The PDK used here is IHP SG13G2 with a modified .lib file: the timing, capacitance and power values were changed, while the .lef, .gds and wire RC files are unchanged. All results below are for the modified .lib, and differ from what the original PDK gives.

File: src/rtl/imem_loader.sv
// Byte-serial writer for the instruction memory: takes 32-bit words over valid/ready
// and writes each one as four little-endian bytes at consecutive addresses.
module imem_loader #(
    parameter int unsigned DEPTH     = 36,
    parameter int unsigned BASE_ADDR = 0,
    parameter int unsigned ADDR_W    = 32,
    parameter int unsigned CNT_W     = 8
) (
    input  logic              clk,
    input  logic              rst,
    input  logic              start,
    input  logic              in_valid,
    output logic              in_ready,
    input  logic [31:0]       in_word,
    input  logic              in_last,
    output logic              mem_we,
    output logic [ADDR_W-1:0] mem_addr,
    output logic [7:0]        mem_wdata,
    output logic              load_done,
    output logic              overflow,
    output logic [CNT_W-1:0]  words_loaded
);

    typedef enum logic [1:0] {
        ST_IDLE   = 2'd0,
        ST_ACCEPT = 2'd1,
        ST_WRITE  = 2'd2,
        ST_DONE   = 2'd3
    } state_t;

    localparam logic [ADDR_W-1:0] BASE = ADDR_W'(BASE_ADDR);

    state_t            state_q;
    logic [1:0]        b_q;
    logic [ADDR_W-1:0] ptr_q;
    logic [31:0]       word_q;
    logic              last_q;
    logic              in_ready_q;
    logic              mem_we_q;
    logic [ADDR_W-1:0] mem_addr_q;
    logic [7:0]        mem_wdata_q;
    logic              load_done_q;
    logic              overflow_q;
    logic [CNT_W-1:0]  words_loaded_q;

    logic              transfer;
    logic              word_fits;
    logic [ADDR_W:0]   ptr_end;
    logic [1:0]        b_d;
    logic [ADDR_W-1:0] byte_addr_d;
    logic [7:0]        byte_data_d;
    logic [CNT_W-1:0]  words_loaded_d;

    assign transfer = in_valid && in_ready_q;

    // The fit check runs one bit wider than the pointer so a word straddling the
    // top of the address space is rejected instead of wrapping into a false pass.
    assign ptr_end   = {1'b0, ptr_q} + (ADDR_W+1)'(4);
    assign word_fits = (ptr_end <= (ADDR_W+1)'(DEPTH));

    // Outputs are registered, so while byte b is on the bus we prepare byte b+1.
    assign b_d         = b_q + 2'd1;
    assign byte_addr_d = ptr_q + ADDR_W'(b_d);
    assign byte_data_d = word_q[8*b_d +: 8];

    assign words_loaded_d = (&words_loaded_q) ? words_loaded_q : words_loaded_q + CNT_W'(1);

    // NOTE: all state lives in one clocked block using non-blocking assignments, so
    // every register sees the pre-edge values of the others regardless of order.
    always_ff @(posedge clk or posedge rst) begin
        if (rst) begin
            // NOTE: the latched word is reset along with the control state; it is a
            // handful of flops, not a memory array, so the reset costs nothing real.
            state_q        <= ST_IDLE;
            b_q            <= 2'd0;
            ptr_q          <= BASE;
            word_q         <= 32'd0;
            last_q         <= 1'b0;
            in_ready_q     <= 1'b0;
            mem_we_q       <= 1'b0;
            mem_addr_q     <= '0;
            mem_wdata_q    <= 8'd0;
            load_done_q    <= 1'b0;
            overflow_q     <= 1'b0;
            words_loaded_q <= '0;
        end else if (start && (state_q == ST_IDLE || state_q == ST_DONE)) begin
            state_q        <= ST_ACCEPT;
            ptr_q          <= BASE;
            words_loaded_q <= '0;
            overflow_q     <= 1'b0;
            load_done_q    <= 1'b0;
            in_ready_q     <= 1'b1;
            mem_we_q       <= 1'b0;
        end else begin
            case (state_q)
                ST_ACCEPT: begin
                    if (transfer) begin
                        word_q     <= in_word;
                        last_q     <= in_last;
                        in_ready_q <= 1'b0;
                        if (!word_fits) begin
                            overflow_q  <= 1'b1;
                            load_done_q <= 1'b1;
                            state_q     <= ST_DONE;
                        end else begin
                            b_q         <= 2'd0;
                            mem_we_q    <= 1'b1;
                            mem_addr_q  <= ptr_q;
                            mem_wdata_q <= in_word[7:0];
                            state_q     <= ST_WRITE;
                        end
                    end
                end
                ST_WRITE: begin
                    if (b_q == 2'd3) begin
                        mem_we_q       <= 1'b0;
                        ptr_q          <= ptr_q + ADDR_W'(4);
                        words_loaded_q <= words_loaded_d;
                        if (last_q) begin
                            load_done_q <= 1'b1;
                            state_q     <= ST_DONE;
                        end else begin
                            in_ready_q <= 1'b1;
                            state_q    <= ST_ACCEPT;
                        end
                    end else begin
                        b_q         <= b_d;
                        mem_addr_q  <= byte_addr_d;
                        mem_wdata_q <= byte_data_d;
                    end
                end
                default: begin
                    // IDLE and DONE simply hold until a start pulse
                    in_ready_q <= 1'b0;
                    mem_we_q   <= 1'b0;
                end
            endcase
        end
    end

    assign in_ready     = in_ready_q;
    assign mem_we       = mem_we_q;
    assign mem_addr     = mem_addr_q;
    assign mem_wdata    = mem_wdata_q;
    assign load_done    = load_done_q;
    assign overflow     = overflow_q;
    assign words_loaded = words_loaded_q;

endmodule

File: config.mk
export PLATFORM = ihp-sg13g2
export DESIGN_NAME = imem_loader
export DESIGN_NICKNAME = d
export VERILOG_FILES = /design/src/rtl/imem_loader.sv
export SDC_FILE = /design/constraint.sdc
export NUM_CORES = 1
export LEC_CHECK = 0
export BUFFER_PORTS_ARGS = -buffer_cell sg13g2_buf_2
export CAP_MARGIN = 10
export CORE_ASPECT_RATIO = 2
export CORE_MARGIN = 35
export CORE_UTILIZATION = 40
export DETAILED_ROUTE_END_ITERATION = 7
export GPL_ROUTABILITY_DRIVEN = 1
export LIB_FILES = /design/modified/sg13g2_stdcell_typ_1p20V_25C.lib
export SETUP_SLACK_MARGIN = 0.2
export SLEW_MARGIN = 20
export SYNTH_ARGS = -nofsm -noshare
export SYNTH_HDL_FRONTEND = slang
export SYNTH_SLANG_ARGS = --single-unit
File: constraint.sdc
create_clock -name clk -period 3.25 [get_ports clk]
set_input_delay 0.1625 -clock clk [delete_from_list [all_inputs] [get_ports clk]]
set_output_delay 0.1625 -clock clk [all_outputs]
set_load 0.005 [all_outputs]
File: ihp-sg13g2_excerpts/config.mk
# Some lines of ihp-sg13g2/config.mk
# A value set with ?= is a default, which the design's own settings replace.
export DONT_USE_CELLS += \
sg13g2_lgcp_1 \
sg13g2_sighold \
sg13g2_slgcp_1 \
sg13g2_dfrbp_2
export IO_PLACER_V ?= Metal2
export IO_PLACER_H ?= Metal3
export MIN_ROUTING_LAYER    ?= Metal2
export MAX_ROUTING_LAYER    ?= Metal5
File: ihp-sg13g2_excerpts/tech.lef
# Some lines of ihp-sg13g2/lef/sg13g2_tech.lef
LAYER Metal1
  TYPE ROUTING ;
  DIRECTION HORIZONTAL ;
  PITCH 0.42 ;
  WIDTH 0.16 ;
END Metal1
LAYER Metal2
  TYPE ROUTING ;
  DIRECTION VERTICAL ;
  PITCH 0.48 ;
  WIDTH 0.20 ;
END Metal2
LAYER Metal3
  TYPE ROUTING ;
  DIRECTION HORIZONTAL ;
  PITCH 0.42 ;
  WIDTH 0.20 ;
END Metal3
LAYER Metal4
  TYPE ROUTING ;
  DIRECTION VERTICAL ;
  PITCH 0.48 ;
  WIDTH 0.20 ;
END Metal4
LAYER Metal5
  TYPE ROUTING ;
  DIRECTION HORIZONTAL ;
  PITCH 0.42 ;
  WIDTH 0.20 ;
END Metal5
# Some lines of ihp-sg13g2/lef/sg13g2_stdcell.lef
SITE CoreSite
  CLASS CORE ;
  SIZE 0.48 BY 3.78 ;
END CoreSite
File: ihp-sg13g2_excerpts/setRC.tcl
# Some lines of ihp-sg13g2/setRC.tcl
# kohm/um and pF/um, for estimates until the routed wires are extracted.
set_layer_rc -layer Metal2 -resistance 2.53519E-03 -capacitance 1.69121E-04
set_layer_rc -layer Metal3 -resistance 1.54329E-03 -capacitance 1.82832E-04
set_layer_rc -layer Metal4 -resistance 6.31424E-04 -capacitance 1.66454E-04
set_layer_rc -layer Metal5 -resistance 6.84051E-04 -capacitance 8.57431E-05
set_wire_rc -signal -resistance 2.07259E-03 -capacitance 1.73072E-04
set_wire_rc -clock -resistance 2.48603E-03 -capacitance 1.44812E-04
File: ihp-sg13g2_excerpts/modified/cells.lib
/* modified .lib: these are not the original PDK's values */
/* Excerpt of the modified library that the flow read. It holds, for a selection of cell families,
   the type with the most total area after synthesis of run 1. It also covers part of the worst
   setup path after layout of run 1. Some of that path's arcs have their delay table, with only the
   index points near the path's slews and loads. Of an arc's conditions, only those that set its
   delay on the path are kept. Further tables are examples, with their first few index points only.
   Other cells, attributes and tables are omitted. */
/* /design/modified/sg13g2_stdcell_typ_1p20V_25C.lib (modified) */
library (sg13g2_stdcell_typ_1p20V_25C) {
  delay_model : table_lookup;
  capacitive_load_unit (1,pf);
  leakage_power_unit : "1pW";
  time_unit : "1ns";
  voltage_unit : "1V";
  input_threshold_pct_fall : 50;
  input_threshold_pct_rise : 50;
  nom_voltage : 1.2;
  output_threshold_pct_fall : 50;
  output_threshold_pct_rise : 50;
  slew_lower_threshold_pct_fall : 20;
  slew_lower_threshold_pct_rise : 20;
  slew_upper_threshold_pct_fall : 80;
  slew_upper_threshold_pct_rise : 80;
  power_lut_template (POWER_7x7ds1) {
    variable_1 : input_transition_time;
    variable_2 : total_output_net_capacitance;
  }
  lu_table_template (TIMING_DELAY_7x7ds1) {
    variable_1 : input_net_transition;
    variable_2 : total_output_net_capacitance;
  }
  power_lut_template (passive_POWER_7x1ds1) {
    variable_1 : input_transition_time;
  }
  cell (sg13g2_a21oi_1) {
    area : 9.072;
    cell_leakage_power : 140.807;
    pin (Y) {
      direction : "output";
      function : "!((A1*A2)+B1)";
    }
    pin (A1) {
      direction : "input";
      capacitance : 0.00322489;
      rise_capacitance : 0.00319493;
      fall_capacitance : 0.00325485;
    }
    pin (A2) {
      direction : "input";
      capacitance : 0.00326295;
      rise_capacitance : 0.00331253;
      fall_capacitance : 0.00321338;
    }
    pin (B1) {
      direction : "input";
      capacitance : 0.00307977;
      rise_capacitance : 0.00315522;
      fall_capacitance : 0.00300434;
    }
  }
  cell (sg13g2_a22oi_1) {
    area : 10.8486;
    pin (Y) {
      direction : "output";
      function : "!((A1*A2)+(B1*B2))";
      timing () {
        related_pin : "B2";
        timing_sense : negative_unate;
        timing_type : combinational;
        when : "(A1 * !A2)";
        cell_fall (TIMING_DELAY_7x7ds1) {
          index_1 ("0.174, 0.3294");
          index_2 ("0.001, 0.0234, 0.039");
          values ( \
            "0.0934653, 0.260224, 0.346937", \
            "0.117913, 0.331447, 0.432795" \
          );
        }
      }
    }
    pin (A1) {
      direction : "input";
      capacitance : 0.00332086;
      rise_capacitance : 0.00329621;
      fall_capacitance : 0.00334552;
    }
    pin (A2) {
      direction : "input";
      capacitance : 0.00331239;
      rise_capacitance : 0.00336735;
      fall_capacitance : 0.00325743;
    }
    pin (B1) {
      direction : "input";
      capacitance : 0.00325052;
      rise_capacitance : 0.0033973;
      fall_capacitance : 0.00310375;
    }
    pin (B2) {
      direction : "input";
      capacitance : 0.00322647;
      rise_capacitance : 0.00329431;
      fall_capacitance : 0.00315864;
    }
  }
  cell (sg13g2_and4_1) {
    area : 14.5152;
    cell_leakage_power : 255.207;
    pin (X) {
      direction : "output";
      function : "(A*B*C*D)";
    }
    pin (A) {
      direction : "input";
      capacitance : 0.00244086;
      rise_capacitance : 0.00242709;
      fall_capacitance : 0.00245463;
    }
    pin (B) {
      direction : "input";
      capacitance : 0.00257066;
      rise_capacitance : 0.00260617;
      fall_capacitance : 0.00253515;
    }
    pin (C) {
      direction : "input";
      capacitance : 0.00256593;
      rise_capacitance : 0.00261102;
      fall_capacitance : 0.00252083;
    }
    pin (D) {
      direction : "input";
      capacitance : 0.00257412;
      rise_capacitance : 0.00262894;
      fall_capacitance : 0.0025193;
    }
  }
  cell (sg13g2_and4_2) {
    area : 16.3296;
    pin (X) {
      direction : "output";
      function : "(A*B*C*D)";
      timing () {
        related_pin : "A";
        timing_sense : positive_unate;
        timing_type : combinational;
        cell_rise (TIMING_DELAY_7x7ds1) {
          index_1 ("0.0186, 0.0966, 0.174");
          index_2 ("0.001, 0.0468, 0.078");
          values ( \
            "0.211982, 0.360248, 0.430625", \
            "0.259597, 0.408187, 0.479016", \
            "0.301753, 0.451483, 0.522376" \
          );
        }
      }
    }
    pin (A) {
      direction : "input";
      capacitance : 0.00244488;
      rise_capacitance : 0.0024359;
      fall_capacitance : 0.00245387;
    }
    pin (B) {
      direction : "input";
      capacitance : 0.00256736;
      rise_capacitance : 0.00260767;
      fall_capacitance : 0.00252705;
    }
    pin (C) {
      direction : "input";
      capacitance : 0.0025651;
      rise_capacitance : 0.00261495;
      fall_capacitance : 0.00251525;
    }
    pin (D) {
      direction : "input";
      capacitance : 0.00257201;
      rise_capacitance : 0.00263156;
      fall_capacitance : 0.00251247;
    }
  }
  cell (sg13g2_buf_4) {
    area : 14.5152;
    pin (X) {
      direction : "output";
      function : "A";
      timing () {
        related_pin : "A";
        timing_sense : positive_unate;
        timing_type : combinational;
        cell_fall (TIMING_DELAY_7x7ds1) {
          index_1 ("0.0186, 0.0966");
          index_2 ("0.001, 0.0936");
          values ( \
            "0.0974136, 0.197568", \
            "0.155758, 0.257486" \
          );
        }
      }
    }
    pin (A) {
      direction : "input";
      capacitance : 0.00440556;
      rise_capacitance : 0.00459245;
      fall_capacitance : 0.00421868;
    }
  }
  cell (sg13g2_buf_8) {
    area : 23.5872;
    cell_leakage_power : 595.713;
    pin (X) {
      direction : "output";
      function : "A";
    }
    pin (A) {
      direction : "input";
      capacitance : 0.0101933;
      rise_capacitance : 0.0103635;
      fall_capacitance : 0.010023;
    }
  }
  cell (sg13g2_dfrbpq_1) {
    area : 48.9888;
    cell_leakage_power : 770.879;
    pin (Q) {
      direction : "output";
      function : "IQ";
      timing () {
        related_pin : "CLK";
        timing_sense : non_unate;
        timing_type : rising_edge;
        cell_rise (TIMING_DELAY_7x7ds1) {
          index_1 ("0.0186, 0.0966");
          index_2 ("0.0234, 0.039");
          values ( \
            "0.232634, 0.278116", \
            "0.272687, 0.318291" \
          );
        }
      }
    }
    pin (CLK) {
      direction : "input";
      capacitance : 0.00326822;
      rise_capacitance : 0.00350383;
      fall_capacitance : 0.00299334;
      internal_power () {
        rise_power (passive_POWER_7x1ds1) {
          index_1 ("0.0186, 0.0966, 0.174");
          values ( \
            "0.00994212, 0.00959445, 0.00961821" \
          );
        }
      }
    }
    pin (D) {
      direction : "input";
      capacitance : 0.00167515;
      rise_capacitance : 0.00166325;
      fall_capacitance : 0.00168707;
    }
    pin (RESET_B) {
      direction : "input";
      capacitance : 0.00600226;
      rise_capacitance : 0.00601398;
      fall_capacitance : 0.00599249;
    }
    ff (IQ,IQN) {
      clear : "RESET_B'";
      clocked_on : "CLK";
      next_state : "D";
    }
  }
  cell (sg13g2_inv_1) {
    area : 5.4432;
    cell_leakage_power : 57.9629;
    pin (Y) {
      direction : "output";
      function : "!(A)";
      timing () {
        related_pin : "A";
        timing_sense : negative_unate;
        timing_type : combinational;
        cell_rise (TIMING_DELAY_7x7ds1) {
          index_1 ("0.0186, 0.0966, 0.174");
          index_2 ("0.001, 0.0234, 0.039");
          values ( \
            "0.0224155, 0.0925376, 0.139669", \
            "0.0434184, 0.138843, 0.187853", \
            "0.0539106, 0.175523, 0.230248" \
          );
        }
      }
    }
    pin (A) {
      direction : "input";
      capacitance : 0.00372769;
      rise_capacitance : 0.00379496;
      fall_capacitance : 0.00366042;
    }
  }
  cell (sg13g2_mux2_1) {
    area : 18.144;
    cell_leakage_power : 339.948;
    pin (X) {
      direction : "output";
      function : "(!S*A0)+(S*A1)";
      timing () {
        related_pin : "S";
        timing_sense : negative_unate;
        timing_type : combinational;
        when : "(A0 * !A1)";
        cell_rise (TIMING_DELAY_7x7ds1) {
          index_1 ("0.0966, 0.174, 0.3294");
          index_2 ("0.001, 0.0234");
          values ( \
            "0.248601, 0.364409", \
            "0.283187, 0.398951", \
            "0.332277, 0.448148" \
          );
        }
      }
      internal_power () {
        related_pin : "S";
        rise_power (POWER_7x7ds1) {
          index_1 ("0.0186, 0.0966");
          index_2 ("0.001, 0.0234, 0.039");
          values ( \
            "0.00508299, 0.00529613, 0.00531153", \
            "0.00503184, 0.00523417, 0.00526687" \
          );
        }
      }
    }
    pin (A0) {
      direction : "input";
      capacitance : 0.00361472;
      rise_capacitance : 0.00366991;
      fall_capacitance : 0.0035595;
    }
    pin (A1) {
      direction : "input";
      capacitance : 0.00374999;
      rise_capacitance : 0.00380497;
      fall_capacitance : 0.00369502;
    }
    pin (S) {
      direction : "input";
      capacitance : 0.0065654;
      rise_capacitance : 0.00662557;
      fall_capacitance : 0.00650524;
    }
  }
  cell (sg13g2_nand2_1) {
    area : 7.2576;
    cell_leakage_power : 111.306;
    pin (Y) {
      direction : "output";
      function : "!(A*B)";
    }
    pin (A) {
      direction : "input";
      capacitance : 0.00346312;
      rise_capacitance : 0.00351317;
      fall_capacitance : 0.00341306;
    }
    pin (B) {
      direction : "input";
      capacitance : 0.00357374;
      rise_capacitance : 0.00371524;
      fall_capacitance : 0.00343224;
    }
  }
  cell (sg13g2_nand3_1) {
    area : 9.072;
    pin (Y) {
      direction : "output";
      function : "!(A*B*C)";
      timing () {
        related_pin : "C";
        timing_sense : negative_unate;
        timing_type : combinational;
        cell_fall (TIMING_DELAY_7x7ds1) {
          index_1 ("0.0966, 0.174");
          index_2 ("0.001, 0.0234");
          values ( \
            "0.104445, 0.281941", \
            "0.12586, 0.315231" \
          );
        }
      }
    }
    pin (A) {
      direction : "input";
      capacitance : 0.00345572;
      rise_capacitance : 0.00349889;
      fall_capacitance : 0.00341256;
    }
    pin (B) {
      direction : "input";
      capacitance : 0.00361139;
      rise_capacitance : 0.00373789;
      fall_capacitance : 0.00348488;
    }
    pin (C) {
      direction : "input";
      capacitance : 0.003575;
      rise_capacitance : 0.0037203;
      fall_capacitance : 0.00342971;
    }
  }
  cell (sg13g2_nor2_1) {
    area : 7.2576;
    cell_leakage_power : 80.4358;
    pin (Y) {
      direction : "output";
      function : "!(A+B)";
    }
    pin (A) {
      direction : "input";
      capacitance : 0.00337515;
      rise_capacitance : 0.00334352;
      fall_capacitance : 0.00340679;
    }
    pin (B) {
      direction : "input";
      capacitance : 0.00324016;
      rise_capacitance : 0.00332197;
      fall_capacitance : 0.00315833;
    }
  }
  cell (sg13g2_nor4_2) {
    area : 21.7728;
    pin (Y) {
      direction : "output";
      function : "!(A+B+C+D)";
      timing () {
        related_pin : "B";
        timing_sense : negative_unate;
        timing_type : combinational;
        cell_rise (TIMING_DELAY_7x7ds1) {
          index_1 ("0.174, 0.3294");
          index_2 ("0.001, 0.0468");
          values ( \
            "0.188321, 0.54501", \
            "0.217214, 0.596147" \
          );
        }
      }
    }
    pin (A) {
      direction : "input";
      capacitance : 0.00639236;
      rise_capacitance : 0.00631851;
      fall_capacitance : 0.00646619;
    }
    pin (B) {
      direction : "input";
      capacitance : 0.00634605;
      rise_capacitance : 0.00632679;
      fall_capacitance : 0.0063653;
    }
    pin (C) {
      direction : "input";
      capacitance : 0.00629599;
      rise_capacitance : 0.00632717;
      fall_capacitance : 0.00626481;
    }
    pin (D) {
      direction : "input";
      capacitance : 0.00614271;
      rise_capacitance : 0.00634773;
      fall_capacitance : 0.00593768;
    }
  }
  cell (sg13g2_o21ai_1) {
    area : 9.072;
    cell_leakage_power : 162.099;
    pin (Y) {
      direction : "output";
      function : "!((A1+A2)*B1)";
      timing () {
        related_pin : "A2";
        timing_sense : negative_unate;
        timing_type : combinational;
        cell_rise (TIMING_DELAY_7x7ds1) {
          index_1 ("0.174, 0.3294");
          index_2 ("0.001, 0.0234");
          values ( \
            "0.149788, 0.395777", \
            "0.19089, 0.485059" \
          );
        }
      }
      internal_power () {
        related_pin : "B1";
        rise_power (POWER_7x7ds1) {
          index_1 ("0.0186, 0.0966");
          index_2 ("0.001, 0.0234, 0.039");
          values ( \
            "0.00108747, 0.00141724, 0.00141235", \
            "0.000988987, 0.00126568, 0.00129071" \
          );
        }
      }
    }
    pin (A1) {
      direction : "input";
      capacitance : 0.00431558;
      rise_capacitance : 0.00443415;
      fall_capacitance : 0.00419702;
    }
    pin (A2) {
      direction : "input";
      capacitance : 0.00427597;
      rise_capacitance : 0.00451525;
      fall_capacitance : 0.00403668;
    }
    pin (B1) {
      direction : "input";
      capacitance : 0.00410833;
      rise_capacitance : 0.00422351;
      fall_capacitance : 0.00399314;
    }
  }
  cell (sg13g2_or4_1) {
    area : 14.5152;
    cell_leakage_power : 171.27;
    pin (X) {
      direction : "output";
      function : "(A+B+C+D)";
      timing () {
        related_pin : "A";
        timing_sense : positive_unate;
        timing_type : combinational;
        cell_rise (TIMING_DELAY_7x7ds1) {
          index_1 ("0.0186, 0.0966, 0.174");
          index_2 ("0.001, 0.0234, 0.039");
          values ( \
            "0.085113, 0.172861, 0.228534", \
            "0.139394, 0.226949, 0.282641", \
            "0.176903, 0.266014, 0.321503" \
          );
        }
      }
    }
    pin (A) {
      direction : "input";
      capacitance : 0.00271724;
      rise_capacitance : 0.00273107;
      fall_capacitance : 0.00270341;
    }
    pin (B) {
      direction : "input";
      capacitance : 0.00262201;
      rise_capacitance : 0.00265886;
      fall_capacitance : 0.00258516;
    }
    pin (C) {
      direction : "input";
      capacitance : 0.00258761;
      rise_capacitance : 0.00264114;
      fall_capacitance : 0.00253409;
    }
    pin (D) {
      direction : "input";
      capacitance : 0.0025014;
      rise_capacitance : 0.0026109;
      fall_capacitance : 0.00239191;
    }
  }
  cell (sg13g2_xnor2_1) {
    area : 14.5152;
    cell_leakage_power : 171.395;
    pin (Y) {
      direction : "output";
      function : "!(A^B)";
      timing () {
        related_pin : "A";
        timing_sense : non_unate;
        timing_type : combinational;
        cell_rise (TIMING_DELAY_7x7ds1) {
          index_1 ("0.0186, 0.0966");
          index_2 ("0.001, 0.0234, 0.039");
          values ( \
            "0.0500444, 0.171502, 0.254239", \
            "0.0753828, 0.201096, 0.284169" \
          );
        }
      }
    }
    pin (A) {
      direction : "input";
      capacitance : 0.00652128;
      rise_capacitance : 0.00655978;
      fall_capacitance : 0.00648278;
    }
    pin (B) {
      direction : "input";
      capacitance : 0.00590244;
      rise_capacitance : 0.00592715;
      fall_capacitance : 0.00587773;
    }
  }
}
(results with the modified .lib)
* Yosys cells after proc, flatten, opt, wreduce, memory -nomap -nowiden
Cells that the tools add are included.
Word-level totals: bits in registers 121, bits in latches 0, memory bits (writable) 0, ROM bits 0, output and inout port bits 52, word-level logic and storage cells 98, memories 0
Cells by class: $add $sub $neg 5, $mul 0, div/mod/pow operators 0, order comparisons 1, equality and inequality tests 15, shift operators 1, mux-type cells 43, bitwise operators 1, reductions and logical operators 20
Operators with widths (count):
- 2-to-1 mux 32 bit | 6
- one-hot mux 32 bit (2 select lines) | 1
- 2-to-1 mux 8 bit | 7
- adder 32 x 3 -> 33 bit, second input constant | 1
- less-or-equal comparator 33 x 6 -> 1 bit, second input constant | 1
- adder 32 x 2 -> 32 bit | 1
- adder 32 x 3 -> 32 bit, second input constant | 1
- indexed part select 32 x 6 -> 8 bit | 1
- != test 3 bit, second input constant | 6
- AND reduction 3 bit | 6
- 2-to-1 mux 1 bit | 16
- one-hot mux 8 bit (2 select lines) | 1
- 2-to-1 mux 2 bit | 7
- AND reduction 5 bit | 2
- nonzero test 2 bit | 5
- adder 8 x 1 -> 8 bit, second input constant | 1
- one-hot mux 2 bit (2 select lines) | 2
- AND reduction 8 bit | 1
- equality test 2 bit, second input constant | 3
- != test 2 bit, second input constant | 3
- one-hot mux 1 bit (2 select lines) | 3
- != test 2 x 1 -> 1 bit, second input constant | 2
- nonzero test 3 bit | 1
- adder 2 x 1 -> 2 bit, second input constant | 1
- other kinds (6) | 7

* Longest topological paths before layout
Gate-level depths: netlist of run 1.
word-level depth 6, depth in mapped cells 13, mapped depth without buffers 8

* Worst setup path before layout of run 1
OpenSTA, ideal clock, no wires.
kind register to register, from reg ptr_q[10], to reg mem_addr_q[18], in the netlist mem_addr[18], setup time 132 ps, arrival time 2838 ps, data required time 3118 ps, path slack 280 ps, cell stages (with the launch flop) 14, path buffers 5, period minus slack after synthesis 2970 ps, cells stage by stage dfrbpq_1 buf_8 and4_1 buf_8 and4_2 and3_2 buf_4 a21o_1 nand4_1 nor4_2 a22oi_1 buf_4 buf_16 mux2_1
Between the ends: cells in the longest elaborated chain, start to end 4, elaborated cells on any way between the ends 7, classes of those cells add/sub (2); order compare (1); eq/ne (1); mux (2); reduce/logical (1)
RTL lines:
- start: declaration | line 35 | logic [ADDR_W-1:0] ptr_q;
- start signal: assignment | line 117 | ptr_q <= ptr_q + ADDR_W'(4);
- adder 32 x 3 -> 33 bit | line 58 | assign ptr_end = {1'b0, ptr_q} + (ADDR_W+1)'(4);
- less-or-equal comparator 33 x 6 -> 1 bit | line 59 | assign word_fits = (ptr_end <= (ADDR_W+1)'(DEPTH));
- != test 2 bit (no source line)
- AND reduction 5 bit (no source line)
- end signal: assignment | line 108 | mem_addr_q <= ptr_q;
- end signal: assignment | line 128 | mem_addr_q <= byte_addr_d;
- end: declaration | line 40 | logic [ADDR_W-1:0] mem_addr_q;
Parallel ways exist; a longest one is shown, timed or not. The select of a mux whose other input is x is not followed. A chain may end at the register's enable or synchronous reset.

* Worst setup path in the final report of run 1
from reg ptr_q[7], to reg mem_addr_q[26], in the netlist mem_addr[26]
The elaborated chain is that of the path after synthesis.

* Use of the excerpt's cells after synthesis of run 1
Cells by type:
- dfrbpq_1 | count 118, area of all instances 5780.7 sq um
- mux2_1 | count 82, area of all instances 1487.8 sq um
- o21ai_1 | count 52, area of all instances 471.7 sq um
- buf_8 | count 12, area of all instances 283.0 sq um
- nor2_1 | count 35, area of all instances 254.0 sq um
- a21oi_1 | count 26, area of all instances 235.9 sq um
- nand2_1 | count 30, area of all instances 217.7 sq um
- nand3_1 | count 23, area of all instances 208.7 sq um
- xnor2_1 | count 9, area of all instances 130.6 sq um
- and4_1 | count 8, area of all instances 116.1 sq um
- inv_1 | count 11, area of all instances 59.9 sq um
- buf_4 | count 4, area of all instances 58.1 sq um
- a22oi_1 | count 5, area of all instances 54.2 sq um
- or4_1 | count 3, area of all instances 43.5 sq um
- nor4_2 | count 1, area of all instances 21.8 sq um
- and4_2 | count 1, area of all instances 16.3 sq um
- other types (19) | count 134, area of all instances 1683.8 sq um
- all cells | count 554, area of all instances 11123.9 sq um

* Slew, load and delay along the final worst setup path of run 1
With extracted wires. A load is pins plus wire; the timer also models wire resistance, so a delay can differ from the table's value at that load.
Start of the path: kind register to register, clock arrival at the launching flip-flop 0.6679 ns
Arc by arc:
- dfrbpq_1 | arc CLK->Q, edge in and out rise->rise, input wire delay 0.0000 ns, input slew 0.0385 ns, load 0.0376 pF, arc delay 0.2839 ns, arrival at the output 0.9518 ns
- and4_2 | arc A->X, edge in and out rise->rise, input wire delay 0.0003 ns, input slew 0.1652 ns, load 0.0288 pF, arc delay 0.3875 ns, arrival at the output 1.3395 ns
- and4_2 | arc B->X, edge in and out rise->rise, input wire delay 0.0005 ns, input slew 0.1389 ns, load 0.0189 pF, arc delay 0.3579 ns, arrival at the output 1.6980 ns
- nand3_1 | arc C->Y, edge in and out rise->fall, input wire delay 0.0002 ns, input slew 0.1102 ns, load 0.0117 pF, arc delay 0.1942 ns, arrival at the output 1.8923 ns
- o21ai_1 | arc A2->Y, edge in and out fall->rise, input wire delay 0.0002 ns, input slew 0.1980 ns, load 0.0048 pF, arc delay 0.1990 ns, arrival at the output 2.0915 ns
- nand4_1 | arc A->Y, edge in and out rise->fall, input wire delay 0.0000 ns, input slew 0.1731 ns, load 0.0080 pF, arc delay 0.2070 ns, arrival at the output 2.2986 ns
- nor4_2 | arc B->Y, edge in and out fall->rise, input wire delay 0.0001 ns, input slew 0.1748 ns, load 0.0100 pF, arc delay 0.2584 ns, arrival at the output 2.5571 ns
- a22oi_1 | arc B2->Y, edge in and out rise->fall, input wire delay 0.0002 ns, input slew 0.1973 ns, load 0.0121 pF, arc delay 0.1830 ns, arrival at the output 2.7402 ns
- buf_8 | arc A->X, edge in and out fall->fall, input wire delay 0.0001 ns, input slew 0.1675 ns, load 0.0536 pF, arc delay 0.2213 ns, arrival at the output 2.9616 ns
- buf_4 | arc A->X, edge in and out fall->fall, input wire delay 0.0000 ns, input slew 0.0613 ns, load 0.0683 pF, arc delay 0.2009 ns, arrival at the output 3.1626 ns
- mux2_1 | arc S->X, edge in and out fall->rise, input wire delay 0.0028 ns, input slew 0.1046 ns, load 0.0035 pF, arc delay 0.2651 ns, arrival at the output 3.4304 ns
End of the path: arrival time 3.4305 ns, data required time 3.7841 ns, path slack 0.3536 ns

(results with the modified .lib)
==> impl_metrics.ini, run 1 <==
[outcome]
status = finished, violations left
violations = max-fanout violations

[global_routing]
use_metal4_pct = 0.212
grt_use_metal2_pct = 15.0
grt.total_usage_pct = 5.50
grt_max_degree = 17
grt-busiest-layer = Metal2
antenna_found_initial = 0
overflow = 0
metal3_usage_pct = 7.65
grt_pass1_wl_mm = 35.8
grt_pass1_vias = 4895

[flow_run]
drv_cap = 0

[clocking]
clk_pin_slew_worst_paths_ps = 40
cts-root-buf = buf_8
clk_path_buf_depth = 3
cts_tree = built
numCtsBuffers = 49
cts_sinks = 118
h-tree-depth = 5
worstSkewPairLatency_ps = 670

[worst_setup_path]
rrSetupSlack_ps = 350
crit_buf_inv = 2
startpoint = ptr_q[7]
arrival_ps = 3430
timing.rr.start = ptr_q[7]
crit_path_end_kind = flip-flop
crit_required_ps = 3780
max_stage_delay_ps = 390
crit_chain = and4_2 -> and4_2 -> nand3_1 -> o21ai_1 -> nand4_1 -> nor4_2 -> a22oi_1 -> buf_8 -> buf_4 -> mux2_1
criticalPathCategory = reg -> reg
crit_end = mem_addr[26]
timing.rr.end = mem_addr[26]
startpoint_type = flip-flop
r2r.worst_path.cells = 10
critPathSlowestCell = and4_2
path_common_cell = and4_2
crit_fanout = 8
cpLargestDelayFamily = simple AND/OR/NAND/NOR gates
cp.depth = 10

[sta]
drv_slew = 0
rsz0062_at_grt = false
period_share_pct = 89.1
drv_fanout = 1
finalSetupViolCount = 0
fin_skew_ps = 8.06
tightest_slew_ps = 595
period_needed_ps = 2900
fmax_mhz = 345
finalHoldViolCount = 0
relSlewSlack_pct = 76.3
setup_tns_ps = 0

[die]
pin_count = 89
taps = 0
initial_core_util_pct = 41.0
die_x_um = 188
die_y_um = 306
num_rows = 61
core_area_um2 = 27100
dieArea_um2 = 57500

[drt]
vias_per_cell = 6.45
metal2Wirelength_mm = 13.0
wl_metal4_mm = 1.14
post_drt_wl_per_cell_um = 31.6
vias = 4845
drt_iter0_drc = 346
postRouteAntennaNets = 0
wl_metal3_mm = 9.65
remaining_drc_errors = 0
drt_first_pass_iters = 5
routed_wl_mm = 23.8

[power]
p_leak_nw = 1170
p_comb_share_pct = 19.4
p_sw_mw = 1.37
power_density_nw_per_um2 = 395
intPower_mw = 4.11
pwr-share-clk_pct = 37.9
swShare_pct = 25.0
power.share.sequential_pct = 42.7
vdd_drop_max_mv = 12.5

[placement]
dp_hpwl_mm = 18.1
placed_area_um2 = 11600
port_buffers = 88
gp_congestion = 0.516

[synth]
synth_seq_cells = 118
yosysTopAreaCellShare_pct = 52.0
ys_warn_count = 1
syn_area_per_cell_um2 = 20.1
syn_area_um2 = 11100
netlist_top_cells_area = dfrbpq_1, mux2_1, o21ai_1, mux4_1, buf_8
yosysSeqAreaShare_pct = 52.0
synth_cells = 554
synth.distinct_cells = 35
yosysMostFrequentCell = dfrbpq_1
synth_nets = 591
synth_flop_cell = dfrbpq_1
synth_commonest_cells = dfrbpq_1, mux2_1, o21ai_1
synth_top_cell_by_area = dfrbpq_1

[cells_and_area]
drive_above_1_share_pct = 21.3
final_core_util_pct = 51.1
n_antenna_cell = 0
n_fill_cell = 1441
fin_area_um2 = 13900
area_delta_synth_final_pct = 24.6
nets = 780

[worst_hold_path]
hold_path_class = in -> reg
## timing repair
action,in CTS,in global routing
hold buffers,35,0
pin swaps,0,7
hold endpoints to repair,44,0
gates resized for setup,7,9
setup endpoints to repair,36,37
setup buffers,0,6
## power groups by stage
stage               clock network, mW  registers (mW)  logic, mW
floorplan                           0            2.30      0.915
detailed placement                  0            2.36       1.00
CTS                              2.10            2.34       1.05
finish                           2.08            2.34       1.06
global placement                    0            2.35      0.975
global route                     2.18            2.37       1.17
## cell families after synthesis
logic type / count (synthesis) / share of synthesized area, %
and+or+nand+nor: 167 / 14.0
muxes: 90 / 16.1
xor gates and xnor gates: 15 / 1.96
DFF: 118 / 52.0
buffers and inverters: 70 / 7.83
AOI/OAI and AO/OA: 94 / 8.12
## sequential cells by signal (all words and copies together), names as in the netlist, 2 cells and up
name          count
mem_addr         32
word_q           32
ptr_q            30
mem_wdata         8
words_loaded      8
state_q           2
## layout make-up
cell class / instances / area [um^2] / share of cell area, %
Clock buffer: 49 / 1500 / 10.8
Clock inverter: 10 / 54.4 / 0.393
Inverter: 11 / 59.9 / 0.432
Multi-Input combinational cell: 366 / 4490 / 32.4
Sequential cell: 118 / 5780 / 41.7
Timing Repair Buffer: 197 / 1970 / 14.2
## cell usage in the layout, fill, tap and decap left out, drive strengths merged, types with 15 or more instances in the layout
cell type and n:
a21oi 26, buf 211, dfrbpq 118, dlygate4sd3 35, inv 21, mux2 82, nand2 30, nand3 23
nand4 15, nor2 35, o21ai 52
## routing by layer
| layer | share of wire [%] | vias to the layer above |
|---|---|---|
| Metal5 | 0 | - |
| Metal1 | - | 2450 |
| Metal3 | 41 | 171 |
| Metal4 | 4.8 | 0 |
| Metal2 | 55 | 2224 |
## through the flow
step / power [mW] / worst slack (ps) / hold WS [ps] / std cells
2_1_floorplan: 3.22 / 261 / 307 / 554
3_3_place_gp: 3.32 / 159 / 315 / 651
3_5_place_dp: 3.36 / 101 / 321 / 651
4_1_cts: 5.48 / 209 / 53.8 / 745
5_1_grt: 5.71 / 202 / 86.7 / 751
6_report: 5.48 / 354 / 84.6 / 751
## worst min-delay path, cell delays in order
cell and delay, ps:
buf_2 100, a21oi_1 130, a21oi_1 200, a21oi_1 120
## worst min-delay path by stage
| stage | slack, ps | to | startpoint | depth (start not counted) |
|---|---|---|---|---|
| 6_report | 80 | in_ready | in_valid | 4 |
| 5_1_grt | 90 | in_ready | in_valid | 4 |
| 4_1_cts | 50 | in_ready | in_valid | 4 |
| 3_5_place_dp | 320 | overflow | overflow | 2 |
| 3_3_place_gp | 310 | mem_we | mem_we | 2 |
| 2_1_floorplan | 310 | mem_we | mem_we | 2 |
(Power assumes the default switching activity.)
==> inputs of run 2 (changes only) <==
--- a/config.mk
+++ b/config.mk
@@ -13,7 +13,7 @@
 export DETAILED_ROUTE_END_ITERATION = 7
 export GPL_ROUTABILITY_DRIVEN = 1
 export LIB_FILES = /design/modified/sg13g2_stdcell_typ_1p20V_25C.lib
-export SETUP_SLACK_MARGIN = 0.2
+export SETUP_SLACK_MARGIN = 0.5
 export SLEW_MARGIN = 20
 export SYNTH_ARGS = -nofsm -noshare
 export SYNTH_HDL_FRONTEND = slang
(results with the modified .lib)
==> run 2 against run 1 <==
Effect of this change: the flow still finishes with violations (max-fanout violations); non-clock buffer count is 30 higher; setup slack worse by 6.2 ps; maximum frequency is 0.21% lower; global-route usage is 0.29 points higher; critical path depth stayed put; via count is 3.6% higher; flip-flop and latch count stayed put; hold slack worse by 9.0 ps; first-iteration DRC count is 18% lower; highest routed layer is now Metal5.
==> impl_metrics.ini, run 2 (synthesis gave the netlist of run 1 again) <==
[outcome]
status = finished, violations left
violations = max-fanout violations

[drt]
routed_wl_mm = 25.1
vias = 5020
metal2Wirelength_mm = 13.9
postRouteAntennaNets = 0
wl_metal4_mm = 1.50
post_drt_wl_per_cell_um = 32.1
drt_first_pass_iters = 4
vias_per_cell = 6.43
highest_layer = Metal5
drt_iter0_drc = 285
remaining_drc_errors = 0
wl_metal3_mm = 9.63

[die]
dieArea_um2 = 57500
num_rows = 61
die_y_um = 306
taps = 0
pin_count = 89
die_x_um = 188
initial_core_util_pct = 41.0
core_area_um2 = 27100

[worst_setup_path]
crit_required_ps = 3780
crit_fanout = 8
criticalPathCategory = reg -> reg
startpoint_type = flip-flop
rrSetupSlack_ps = 350
arrival_ps = 3440
timing.rr.end = mem_addr[19]
crit_path_end_kind = flip-flop
timing.rr.start = ptr_q[22]
r2r.worst_path.cells = 10

[sta]
fin_skew_ps = 32.4
hold_slack_ps = 75.5
drv_fanout = 1
rsz0062_at_grt = true
period_share_pct = 89.3
fin_ws_ps = 347
setup_tns_ps = 0
tightest_slew_ps = 613
finalHoldViolCount = 0
finalSetupViolCount = 0
relSlewSlack_pct = 75.6
drv_slew = 0
fmax_mhz = 345
period_needed_ps = 2900

[power]
vdd_drop_max_mv = 8.08
p_leak_nw = 1140
power_density_nw_per_um2 = 395

[flow_run]
drv_cap = 0

[placement]
gp_congestion = 0.527
dp_hpwl_mm = 18.5
port_buffers = 88
dp_cells = 657
pre_cts_ws_ps = 88.9

[global_routing]
grt_pass1_vias = 4997
grt.total_usage_pct = 5.79
antenna_found_initial = 0
grt_pass1_wl_mm = 37.7
grt_max_degree = 17
overflow = 0

[clocking]
clk_pin_slew_worst_paths_ps = 40
cts_sinks = 118
cts_tree = built
numCtsBuffers = 49
h-tree-depth = 5
cts-root-buf = buf_8
worstSkewPairLatency_ps = 680
clk_path_buf_depth = 3

[cells_and_area]
nets = 810
n_antenna_cell = 0
area_delta_synth_final_pct = 27.9
drive_above_1_share_pct = 23.3
n_fill_cell = 1446
stdcell_count = 781
final_common_cell = dfrbpq_1
layout_common_cells = dfrbpq_1, buf_2, buf_1, mux2_1, o21ai_1

[worst_hold_path]
hold_path_class = in -> reg
whs_endpoint = state_q[1]
min_delay_path_depth = 5
min_from = in_valid
-- run 2: repair_timing --
item,4_1_cts,5_1_grt
resized for setup,32,11
pin swaps,10,11
setup buffers,27,4
hold buffers,34,0
hold endpoints to repair,42,0
endpoints found under the setup margin,41,49
-- run 2: stage by stage --
stage / power (mW) / cell area, um^2 / util [%]
after floorplan: 3.22 / 11100 / -
after global placement: 3.33 / 11700 / 43.0
after detailed placement: 3.38 / 11700 / 43.0
after CTS: 5.65 / 14200 / 52.2
after global routing: 5.86 / 14200 / 52.5
final: 5.63 / 14200 / 52.5
-- run 2: report_power, final --
part / internal, mW / switching (mW)
Clock: 1.42 / 0.660
Sequential: 2.18 / 0.161
Combinational: 0.605 / 0.598
-- run 2: final cells by class --
class / instances / area [um^2] / area share, %
flip-flops and latches: 118 / 5800 / 40.7
repair buffers: 227 / 2300 / 16.2
clock inverters: 10 / 54.4 / 0.382
multi-input cells: 366 / 4510 / 31.7
inverters: 11 / 61.7 / 0.433
clock buffers: 49 / 1500 / 10.6
-- run 2: critical path, cell delays in order, from the launching register on --
cell      delay (ps)
dfrbpq_1         300
nand3_1          270
nor2_1           290
nand3_1          230
o21ai_1          230
nand4_1          240
nor4_2           270
a22oi_1          250
buf_2            270
buf_8            180
mux2_1           230
-- run 2: worst max path at each step --
stage	start	to	slack [ps]	depth (start not counted)
CTS	ptr_q[9]	mem_addr[19]	380	12
floorplan	ptr_q[10]	mem_addr[18]	300	13
detailed placement	ptr_q[10]	mem_wdata[7]	90	10
global route	ptr_q[3]	mem_wdata[7]	120	10
global placement	ptr_q[7]	mem_addr[29]	220	10
finish	ptr_q[22]	mem_addr[19]	350	10
-- run 2: layer usage --
layer,GRT usage [%],vias to the layer above
Metal1,-,2509
Metal2,16.0,2286
Metal5,0,-
Metal4,0.333,2
Metal3,7.74,223
==> inputs of run 3 (changes only) <==
--- a/config.mk
+++ b/config.mk
@@ -9,10 +9,11 @@
 export CAP_MARGIN = 10
 export CORE_ASPECT_RATIO = 2
 export CORE_MARGIN = 35
-export CORE_UTILIZATION = 40
+export CORE_UTILIZATION = 48
 export DETAILED_ROUTE_END_ITERATION = 7
 export GPL_ROUTABILITY_DRIVEN = 1
 export LIB_FILES = /design/modified/sg13g2_stdcell_typ_1p20V_25C.lib
+export PLACE_DENSITY = 0.7
 export SETUP_SLACK_MARGIN = 0.5
 export SLEW_MARGIN = 20
 export SYNTH_ARGS = -nofsm -noshare
(results with the modified .lib)
==> run 3 against run 2 <==
Effect of this change: the run still ends with max-fanout violations unresolved; count of clock-buffer cells in the layout unchanged; global-route usage increased by 0.86 points; sequential power about the same; cell area increased by 0.66%; clock power about the same; largest cell class unchanged; flip-flop and latch count unchanged; clock skew decreased by 18 ps; first-iteration DRC count increased by 7.0%.
==> impl_metrics.ini, run 3 (synthesis gave the netlist of run 1 again) <==
[placement]
gp_congestion = 0.546
port_buffers = 88
dp_hpwl_mm = 18.0
dp_cells = 653

[drt]
remaining_drc_errors = 0
drt_first_pass_iters = 5
routed_wl_mm = 25.1
vias = 5070
postRouteAntennaNets = 0
vias_per_cell = 6.48
drt_iter0_drc = 305
post_drt_wl_per_cell_um = 32.1

[sta]
finalSetupViolCount = 0
tightest_slew_ps = 579
finalHoldViolCount = 0
fin_skew_ps = 14.0
relSlewSlack_pct = 76.9
fmax_mhz = 352
period_share_pct = 87.4
drv_fanout = 1
setup_tns_ps = 0
period_needed_ps = 2840
drv_slew = 0
rsz0062_at_grt = true

[cells_and_area]
final_common_cell = dfrbpq_1
area_delta_synth_final_pct = 28.8
n_antenna_cell = 0
stdcell_count = 782
n_fill_cell = 1078
final_core_util_pct = 62.9
regArea_um2 = 5810
nets = 811
layout_common_cells = dfrbpq_1, buf_2, buf_1, mux2_1, o21ai_1
multi_input_area_um2 = 4520
drive_above_1_share_pct = 23.9

[die]
dieArea_um2 = 50700
num_rows = 56
pin_count = 89
die_y_um = 285
initial_core_util_pct = 48.9
core_area_um2 = 22800
die_x_um = 178
taps = 0

[worst_setup_path]
r2r.worst_path.cells = 10
crit_path_end_kind = flip-flop
timing.rr.end = mem_addr[15]
crit_fanout = 6
rrSetupSlack_ps = 410
arrival_ps = 3370
timing.rr.start = ptr_q[8]
criticalPathCategory = reg -> reg
startpoint_type = flip-flop
crit_required_ps = 3780

[clocking]
clk_pin_slew_worst_paths_ps = 40
worstSkewPairLatency_ps = 660
h-tree-depth = 5
cts-root-buf = buf_8
numCtsBuffers = 49
cts_sinks = 118
clk_path_buf_depth = 3
cts_tree = built

[outcome]
violations = max-fanout violations
status = finished, violations left

[global_routing]
antenna_found_initial = 0
grt_max_degree = 17
grt_pass1_wl_mm = 37.6
grt.total_usage_pct = 6.65
overflow = 0
grt_pass1_vias = 4987

[worst_hold_path]
min_delay_path_depth = 4
hold_path_class = in -> reg
whs_endpoint = in_ready
min_from = in_valid

[power]
power.total_mw = 5.69
vdd_drop_max_mv = 4.44
p_leak_nw = 801
power_density_nw_per_um2 = 397

[flow_run]
drv_cap = 0
==> run 3: cell count changes in the layout (fill, tap and decap cells not counted), sizes merged <==
| cell | previous run | this run |
|---|---|---|
| dlygate4sd3 | 34 | 35 |
==> run 3: power breakdown <==
part	switching, mW	internal (mW)
Combinational	0.606	0.663
Sequential	0.168	2.18
Clock	0.656	1.42
==> run 3: final cells by class <==
class                      instances  area share [%]
clock buffer                      49            10.5
clock inverter                    10           0.380
inverter                          11           0.431
multi-input combinational        366            31.5
sequential                       118            40.5
timing repair buffer             228            16.6
==> run 3: critical path, stage by stage (launching register included) <==
cell	delay, ps
dfrbpq_2	200
and4_2	340
and4_2	370
and3_2	260
a21o_1	160
nand4_1	160
nor4_2	260
a22oi_1	270
buf_8	260
buf_8	170
mux2_1	240
==> run 3: what timing repair did <==
action,4_1_cts,5_1_grt
endpoints found under the hold margin,45,0
hold buffers,35,0
setup buffers,29,6
pin swaps,11,9
endpoints found under the setup margin,40,44
resized for setup,35,19
==> run 3: layer usage <==
| layer | up-vias | wire [um] | global-route usage, % |
|---|---|---|---|
| Metal1 | 2517 | - | - |
| Metal2 | 2327 | 14000 | 18.1 |
| Metal3 | 226 | 9640 | 9.09 |
| Metal4 | 0 | 1470 | 0.366 |
| Metal5 | - | 0 | 0 |
==> run 3: how the worst max path moves through the flow <==
| stage | start | endpoint |
|---|---|---|
| after global routing | ptr_q[20] | mem_addr[10] |
| after detailed placement | ptr_q[10] | mem_addr[29] |
| after global placement | ptr_q[10] | mem_addr[9] |
| after CTS | ptr_q[9] | mem_addr[13] |
| after floorplan | ptr_q[10] | mem_addr[18] |
| final | ptr_q[8] | mem_addr[15] |
==> run 3: through the flow <==
stage / area [um^2] / setup WS (ps) / hold slack, ps
final: 14300 / 408 / 131
after global routing: 14300 / 232 / 128
after CTS: 14200 / 411 / 85.0
after detailed placement: 11600 / 66.5 / 330
after global placement: 11600 / 193 / 324
after floorplan: 11100 / 305 / 307
